<file path="config.mk">
export PLATFORM = asap7
export DESIGN_NAME = m68k_bus_master
export DESIGN_NICKNAME = d
export VERILOG_FILES = /design/src/rtl/m68k_bus_master.sv
export SDC_FILE = /design/constraint.sdc
export NUM_CORES = 1
export LEC_CHECK = 0
export ABC_AREA = 0
export BUFFER_PORTS_ARGS = -buffer_cell BUFx2_ASAP7_75t_R
export CAP_MARGIN = 0
export CORE_UTILIZATION = 51
export CORNER = TC
export CTS_CLUSTER_SIZE = 14
export DETAILED_ROUTE_END_ITERATION = 12
export GPL_TIMING_DRIVEN = 0
export PLACE_DENSITY_LB_ADDON = 0.3
export RECOVER_POWER = 100
export SYNTH_ARGS = -nofsm -noshare
export SYNTH_HDL_FRONTEND = slang
export SYNTH_SLANG_ARGS = --single-unit
</file>
<file path="constraint.sdc">
# times in ps, capacitances in fF
create_clock -name Clk -period 325 [get_ports Clk]
set_clock_uncertainty 10 [all_clocks]
set_input_delay 48.75 -clock Clk [delete_from_list [all_inputs] [get_ports Clk]]
set_output_delay 48.75 -clock Clk [all_outputs]
set_load 1 [all_outputs]
</file>
<file path="src/rtl/m68k_bus_master.sv">
// 68000-style bus initiator: runs single read/write cycles for an internal engine.
// Optional self-timeout on WAIT is enabled with `define BUS_TIMEOUT_EN.
module m68k_bus_master #(
  parameter int ADDR_WIDTH     = 23,
  parameter int DATA_WIDTH     = 16,
  parameter int TIMEOUT_CYCLES = 255
) (
  input  logic                  Clk,
  input  logic                  Reset_L,
  input  logic                  Req_H,
  input  logic                  ReqRnW_H,
  input  logic [ADDR_WIDTH-1:0] ReqAddr,
  input  logic [DATA_WIDTH-1:0] ReqWData,
  input  logic                  ReqUDS_H,
  input  logic                  ReqLDS_H,
  output logic                  Busy_H,
  output logic                  Ack_H,
  output logic                  Err_H,
  output logic [DATA_WIDTH-1:0] RData,
  output logic [ADDR_WIDTH-1:0] Address,
  output logic [DATA_WIDTH-1:0] DataOut,
  output logic                  DataOutEn_H,
  output logic                  RW,
  output logic                  AS_L,
  output logic                  UDS_L,
  output logic                  LDS_L,
  input  logic [DATA_WIDTH-1:0] DataIn,
  input  logic                  DtackIn_L,
  input  logic                  BerrIn_L
);

  typedef enum logic [2:0] {
    S_IDLE, S_ADDR, S_ASSERT, S_WAIT, S_RELEASE, S_RECOVER
  } state_t;

  state_t                  state_q, state_d;
  logic [ADDR_WIDTH-1:0]   addr_q, addr_d;
  logic [DATA_WIDTH-1:0]   dout_q, dout_d;
  logic [DATA_WIDTH-1:0]   rdata_q, rdata_d;
  logic                    doe_q, doe_d;
  logic                    rw_q, rw_d;
  logic                    as_q, as_d;
  logic                    uds_q, uds_d;
  logic                    lds_q, lds_d;
  logic                    ack_q, ack_d;
  logic                    err_q, err_d;
  logic                    busy_q, busy_d;
  logic                    enu_q, enu_d;
  logic                    enl_q, enl_d;
  logic                    dtack_q, berr_q;

`ifdef BUS_TIMEOUT_EN
  localparam int CW = ($clog2(TIMEOUT_CYCLES + 1) > 8) ? $clog2(TIMEOUT_CYCLES + 1) : 8;
  logic [CW-1:0] cnt_q, cnt_d;
`endif

  // Responder inputs are asynchronous to us; every decision uses the registered copy.
  always_ff @(posedge Clk or negedge Reset_L) begin
    if (!Reset_L) begin
      dtack_q <= 1'b1;
      berr_q  <= 1'b1;
    end else begin
      dtack_q <= DtackIn_L;
      berr_q  <= BerrIn_L;
    end
  end

  always_ff @(posedge Clk or negedge Reset_L) begin
    if (!Reset_L) begin
      state_q <= S_IDLE;
      addr_q  <= '0;
      dout_q  <= '0;
      rdata_q <= '0;
      doe_q   <= 1'b0;
      rw_q    <= 1'b1;
      as_q    <= 1'b1;
      uds_q   <= 1'b1;
      lds_q   <= 1'b1;
      ack_q   <= 1'b0;
      err_q   <= 1'b0;
      busy_q  <= 1'b0;
      enu_q   <= 1'b0;
      enl_q   <= 1'b0;
    end else begin
      state_q <= state_d;
      addr_q  <= addr_d;
      dout_q  <= dout_d;
      rdata_q <= rdata_d;
      doe_q   <= doe_d;
      rw_q    <= rw_d;
      as_q    <= as_d;
      uds_q   <= uds_d;
      lds_q   <= lds_d;
      ack_q   <= ack_d;
      err_q   <= err_d;
      busy_q  <= busy_d;
      enu_q   <= enu_d;
      enl_q   <= enl_d;
    end
  end

`ifdef BUS_TIMEOUT_EN
  always_ff @(posedge Clk or negedge Reset_L) begin
    if (!Reset_L) cnt_q <= '0;
    else          cnt_q <= cnt_d;
  end
`endif

  // Outputs are computed for the state being entered, so they change on the same edge as the state.
  always_comb begin
    state_d = state_q;
    addr_d  = addr_q;
    dout_d  = dout_q;
    rdata_d = rdata_q;
    doe_d   = doe_q;
    rw_d    = rw_q;
    as_d    = as_q;
    uds_d   = uds_q;
    lds_d   = lds_q;
    ack_d   = 1'b0;
    err_d   = 1'b0;
    busy_d  = busy_q;
    enu_d   = enu_q;
    enl_d   = enl_q;
`ifdef BUS_TIMEOUT_EN
    cnt_d   = cnt_q;
`endif
    unique case (state_q)
      S_IDLE: begin
        if (Req_H) begin
          state_d = S_ADDR;
          addr_d  = ReqAddr;
          dout_d  = ReqWData;
          rw_d    = ReqRnW_H;
          doe_d   = !ReqRnW_H;
          busy_d  = 1'b1;
          // No byte enabled is treated as a full-word access.
          enu_d   = ReqUDS_H || !(ReqUDS_H || ReqLDS_H);
          enl_d   = ReqLDS_H || !(ReqUDS_H || ReqLDS_H);
        end
      end
      S_ADDR: begin
        state_d = S_ASSERT;
        as_d    = 1'b0;
        if (rw_q) begin
          uds_d = !enu_q;
          lds_d = !enl_q;
        end
      end
      S_ASSERT: begin
        state_d = S_WAIT;
        uds_d   = !enu_q;
        lds_d   = !enl_q;
`ifdef BUS_TIMEOUT_EN
        cnt_d   = '0;
`endif
      end
      S_WAIT: begin
        if (!berr_q) begin
          state_d = S_RELEASE;
          err_d   = 1'b1;
        end else if (!dtack_q) begin
          state_d = S_RELEASE;
          ack_d   = 1'b1;
          if (rw_q) rdata_d = DataIn;
`ifdef BUS_TIMEOUT_EN
        end else if (cnt_q == CW'(TIMEOUT_CYCLES)) begin
          state_d = S_RELEASE;
          err_d   = 1'b1;
        end else begin
          cnt_d = cnt_q + 1'b1;
`endif
        end
        if (state_d == S_RELEASE) begin
          as_d  = 1'b1;
          uds_d = 1'b1;
          lds_d = 1'b1;
          doe_d = 1'b0;
        end
      end
      S_RELEASE: begin
        state_d = S_RECOVER;
      end
      S_RECOVER: begin
        // Hold off until the responder has withdrawn DTACK/BERR from this cycle.
        if (dtack_q && berr_q) begin
          state_d = S_IDLE;
          rw_d    = 1'b1;
          busy_d  = 1'b0;
        end
      end
      default: begin
        state_d = S_IDLE;
        as_d    = 1'b1;
        uds_d   = 1'b1;
        lds_d   = 1'b1;
        doe_d   = 1'b0;
        rw_d    = 1'b1;
        busy_d  = 1'b0;
      end
    endcase
  end

  assign Busy_H      = busy_q;
  assign Ack_H       = ack_q;
  assign Err_H       = err_q;
  assign RData       = rdata_q;
  assign Address     = addr_q;
  assign DataOut     = dout_q;
  assign DataOutEn_H = doe_q;
  assign RW          = rw_q;
  assign AS_L        = as_q;
  assign UDS_L       = uds_q;
  assign LDS_L       = lds_q;

endmodule

</file>
==> run summary, run 1 <==
CP startpoint kind - register
FP Rows - 34
Syn Inst Count - 307
Tmin final - 295 ps
initial detailed-routing violation count - 93
total routed wirelength - 942 um
global-route wire length before repair - 1.49 mm
RD Place Congestion - 0.538
post-DP HPWL - 680 um
CTS Buf Count - 9
Post CTS Setup Buffer Count - 0
post-synthesis cell area - 45.3 um^2
Die Y - 11.4 um
slowest CP cell - DFFASRHQNx1
die footprint - 131 um^2
Diodes inserted - 0
Setup TNS - 0 ps
Crit Path Max Fanout - 10
register area - 26.5 um^2
Antenna Nets Post-Route - 0
# DRC - 0
Stages on worst setup path - 7
final hold violation count - 0
CTS tree - built
Via Count - 3528
FF+latch count, synth - 70
CTS root buf - BUFx2
commonest non-fill, non-tap cell in the layout - BUFx2
Final #Nets - 627
Yosys warnings - 1
IO Pins - 126
initial core utilization - 0.526
WL per Instance - 1.48 um
Placed Cells - 569
leakage power total - 45.0 nW
Synth area leaders - DFFASRHQNx1 59%, AO21x1 7.7%, AND2x2 7.3%
VDD IR max - 5070 uV
Clock Path Buffers - 2
Synth top area share - 0.585
fill cell count - 458
crit path cell chain - BUFx2 > OR2x2 > OR5x1 > BUFx2 > BUFx12f > NAND2x1 > OA21x2
crit-path leading delay family - buffers and inverters
CP peak stage delay - 60 ps
Worst EP arrival - 331 ps
final count of pins violating max slew - 0
Yosys top cell by area - DFFASRHQNx1
# clock sinks - 70
CTS clock-pin slew for the worst setup and hold paths - 34 ps
overflow left after global routing - 0
fin cells - 637
maxcap violations - 0
Slew headroom - 0.574
largest net degree at the start of global routing - 71
Via density - 5.54
Setup violations, final - 0
Final Total Pwr - 1.15 mW
Buf/Inv on CP - 3
DP Worst Slack - 58.4 ps
multi-input logic area - 13.9 um^2
vias in the first global route - 3371
R2R depth - 7
Hold/Removal Path Class - input port to register
CP endpoint kind - register
worst slew pin tran - 136 ps
worst skew pair latency - 64 ps
Worst Setup Slack, final - 30.0 ps
hold_ws - 5.17 ps
H-tree level count - 3
PortBufs - 125
PostCTS Resize Cnt - 0
RSZ-0062 raised after global routing - no
kind of critical path - register to register
Die W - 11.4 um
Pwr Density - 17800 nW/um^2
outcome - completed
CP Data Required Time - 361 ps
fmax - 3390 MHz
Crit path top cell by count - BUFx2
worst hold stages - 3
sequential element share of the synthesized area - 0.585
Core ar. - 86.3 um^2
DRT Pass-1 Iters - 4
Area Growth Syn to Fin - 42.0%
post-synth cell types - 26
period utilisation layout - 0.908
mean post-synth cell area - 0.148 um^2
share of cells above drive strength 1 - 0.485
most frequent cells in the layout - 200 x BUFx2, 72 x INVx1, 70 x DFFASRHQNx1, 70 x TIEHIx1, 40 x AO21x1
total track usage - 0.0875
==> metal layers <==
metal	wire (um)	share of wire	GRT usage
M2	329	0.35	0.183
M3	441	0.47	0.162
M4	91	0.097	0.0340
M5	79	0.084	0.0575
M6	0	0	0
M7	0	0	0
==> cell families after synthesis <==
group                  count (synthesis)  synth area share
other                                  1          0.000965
flip-flops                            70             0.585
buffers and inverters                 88             0.108
XOR/XNOR                               1           0.00354
AO/OA/AOI/OAI                         72             0.155
AND/OR/NAND/NOR                       75             0.147
==> final timing paths <==
kind                        startpoint     endpoint  slack, ps
max reg2reg                 state_q[0]    RData[11]         30
min                        ReqAddr[12]  Address[12]          5
max                         state_q[0]    RData[11]         30
min reg2reg                     Busy_H       Busy_H         46
min in group asynchronous      Reset_L   state_q[2]          7
max in group asynchronous      Reset_L           RW        219
==> worst min-delay path, cell delays in order <==
cell and delay (ps):
BUFx2 15, AND2x2 18, AO21x1 17
==> layout make-up <==
cell class	instances	share of cell area
timing repair buffer	177	0.200
sequential	70	0.412
tie	70	0.0475
clock inverter	5	0.00611
buffer	16	0.0247
inverter	72	0.0489
multi-input combinational	148	0.215
tap	68	0.0308
clock buffer	11	0.0145
==> where the power goes <==
part,leakage (nW),internal (mW),switching (mW)
Clock,1.42,0.0505,0.0916
Combinational,31.4,0.294,0.247
Sequential,12.2,0.414,0.0517
Total,45.0,0.758,0.391
==> Yosys cell counts, drive strengths merged <==
master	n
AND2	38
AND3	4
AND4	1
AO21	40
AO32	1
AOI21	3
AOI22	1
BUF	16
DFFASRHQN	70
INV	72
NAND2	18
NOR2	4
OA21	24
OA31	1
OAI21	1
OAI22	1
OR2	3
OR3	3
OR4	3
OR5	1
TIEHI	1
XOR2	1
==> metrics by stage <==
stage / cell area [um^2] / util
3_3_place_gp: 59.5 / 0.689
2_1_floorplan: 48.4 / -
5_1_grt: 64.4 / 0.747
6_report: 64.4 / 0.747
4_1_cts: 62.5 / 0.724
3_5_place_dp: 59.5 / 0.689
==> what timing repair did <==
action,in CTS,in global routing
endpoints found under the setup margin,0,0
hold buffers,23,27
hold endpoints to repair,21,36
==> state kept, by name, summed over array words and instances, names as in the netlist <==
| name | flops |
|---|---|
| Address | 23 |
| DataOut | 16 |
| RData | 16 |
| state_q | 3 |
| AS_L | 1 |
| Ack_H | 1 |
| Busy_H | 1 |
| DataOutEn_H | 1 |
| Err_H | 1 |
| LDS_L | 1 |
| RW | 1 |
| UDS_L | 1 |
| berr_q | 1 |
| dtack_q | 1 |
| enl_q | 1 |
| enu_q | 1 |
Note: power is estimated with default switching activity, not from simulation.
==> run 2, diff against run 1 <==
--- a/config.mk
+++ b/config.mk
@@ -8,6 +8,7 @@
 export ABC_AREA = 0
 export BUFFER_PORTS_ARGS = -buffer_cell BUFx2_ASAP7_75t_R
 export CAP_MARGIN = 0
+export CORE_ASPECT_RATIO = 0.6
 export CORE_UTILIZATION = 51
 export CORNER = TC
 export CTS_CLUSTER_SIZE = 14
==> constraint.sdc (replaced) <==
# times in ps, capacitances in fF
create_clock -name Clk -period 290 [get_ports Clk]
set_clock_uncertainty 10 [all_clocks]
set_input_delay 43.5 -clock Clk [delete_from_list [all_inputs] [get_ports Clk]]
set_output_delay 43.5 -clock Clk [all_outputs]
set_load 1 [all_outputs]
==> run 2 against run 1 <==
Against the previous run:
- critical path depth stayed put
- first-iteration DRC count is 7.5% higher
- die area is 0.95% higher
- worst setup slack worse by 18 ps
- clock power is 36% higher
- via count is 2.0% lower
- final area is 2.6% lower
- global-route usage is 0.28 points higher
- fmax is 6.1% higher
==> run summary, run 2 (synthesis results as in run 1) <==
outcome - completed
Area Growth Syn to Fin - 38.3%
kind of critical path - register to register
share of cells above drive strength 1 - 0.461
CTS Buf Count - 9
Clock Path Buffers - 2
total track usage - 0.0902
Die Y - 9.30 um
# clock sinks - 70
Antenna Nets Post-Route - 0
RSZ-0062 raised after global routing - no
IO Pins - 126
maxcap violations - 0
Final Total Pwr - 1.33 mW
Tmin final - 278 ps
global-route wire length before repair - 1.48 mm
Via density - 5.80
WL M2 - 341 um
CTS root buf - BUFx4
Die W - 14.2 um
CP startpoint kind - register
final hold violation count - 0
Core ar. - 84.9 um^2
VDD IR max - 4280 uV
Hold/Removal Path Class - input port to register
CP Data Required Time - 325 ps
WL M4 - 149 um
worst skew pair latency - 61 ps
PostCTS Resize Cnt - 0
CP endpoint kind - register
initial detailed-routing violation count - 100
Final #Nets - 603
PortBufs - 125
commonest non-fill, non-tap cell in the layout - BUFx2
M3 WL - 411 um
total routed wirelength - 972 um
crit path cell chain - BUFx6f > OR2x2 > OR5x1 > BUFx6f > BUFx12f > NAND2x1 > OA21x2
fmax - 3600 MHz
# DRC - 0
Diodes inserted - 0
fill cell count - 465
vias in the first global route - 3318
post-DP HPWL - 720 um
CTS clock-pin slew for the worst setup and hold paths - 20 ps
largest net degree at the start of global routing - 71
Setup violations, final - 0
overflow left after global routing - 0
Crit path top cell by count - BUFx6f
CTS tree - built
Slew headroom - 0.535
FP Rows - 26
die footprint - 132 um^2
WL per Instance - 1.63 um
slowest CP cell - DFFASRHQNx1
RD Place Congestion - 0.564
number of flip-flops in the largest register - 23
CP peak stage delay - 62 ps
multi-input logic area - 13.9 um^2
DRT Pass-1 Iters - 4
most frequent cells in the layout - 167 x BUFx2, 72 x INVx1, 70 x DFFASRHQNx1, 70 x TIEHIx1, 40 x AO21x1
register area - 26.5 um^2
Pwr Density - 21200 nW/um^2
Via Count - 3458
Worst EP arrival - 313 ps
leakage power total - 44.4 nW
worst slew pin tran - 149 ps
Crit Path Max Fanout - 10
initial core utilization - 0.534
period utilisation layout - 0.959
H-tree level count - 3
final count of pins violating max slew - 0
Setup TNS - 0 ps
==> run 2: cell count changes in the layout (fill, tap and decap cells not counted) <==
cell / previous run / this run
INVx3: 4 / 0
BUFx8: 0 / 2
BUFx6f: 0 / 2
INVx5: 1 / 0
BUFx4: 0 / 9
BUFx2: 200 / 167
==> run 2: report_power, final <==
group	total [mW]	internal (mW)	switching, mW	leakage [nW]
combinational	0.609	0.329	0.280	30.2
clock	0.193	0.103	0.0898	2.06
sequential	0.525	0.466	0.0593	12.2
==> run 2: repair_timing <==
action | 4_1_cts | 5_1_grt
endpoints found under the hold margin | 20 | 11
setup buffers | 0 | 0
hold buffers | 22 | 4
==> run 2: worst paths after layout <==
path | startpoint | to | slack [ps] | depth (start not counted)
setup / recovery | state_q[0] | RData[11] | 12 | 7
min in group asynchronous | Reset_L | state_q[2] | 18 | 4
setup reg to reg | state_q[0] | RData[11] | 12 | 7
hold / removal | DtackIn_L | dtack_q | 5 | 3
hold reg to reg | Busy_H | Busy_H | 48 | 1
max in group asynchronous | Reset_L | RData[7] | 99 | 5
==> run 2: area by class of cell <==
| cell class | instances | area share |
|---|---|---|
| plain buffers | 16 | 0.0277 |
| clock buffers | 15 | 0.0270 |
| inverters | 72 | 0.0502 |
| multi-input cells | 148 | 0.221 |
| flip-flops and latches | 70 | 0.423 |
| well taps | 52 | 0.0242 |
| tie cells | 70 | 0.0488 |
| repair buffers | 153 | 0.178 |
==> run 2: worst max-delay path: cells and delay by family (launching register included) <==
family / cells / cell delay (ps)
buffers and inverters: 3 / 73
flip-flops: 1 / 62
AND/OR/NAND/NOR: 3 / 89
AO/OA/AOI/OAI: 1 / 24
==> run 2: through the flow <==
step                      cells  utilization  area, um^2  setup WS, ps  hold WS, ps
final                       596        0.738        62.7          11.9         5.33
after global routing        596        0.738        62.7          7.02         2.24
after CTS                   590        0.734        62.3          16.1         1.85
after detailed placement    553        0.695        59.0          19.9         39.0
after global placement      553        0.695        59.0          21.9         38.9
after floorplan             376            -        48.4          31.7         6.83
==> run 2: layer usage <==
| metal | vias to the layer above | GRT usage | share of wire |
|---|---|---|---|
| M7 | - | 0 | 0 |
| M6 | 0 | 0 | 0 |
| M5 | 0 | 0.0456 | 0.071 |
| M4 | 80 | 0.0598 | 0.15 |
| M3 | 256 | 0.153 | 0.42 |
| M2 | 1797 | 0.193 | 0.35 |
| M1 | 1325 | - | - |
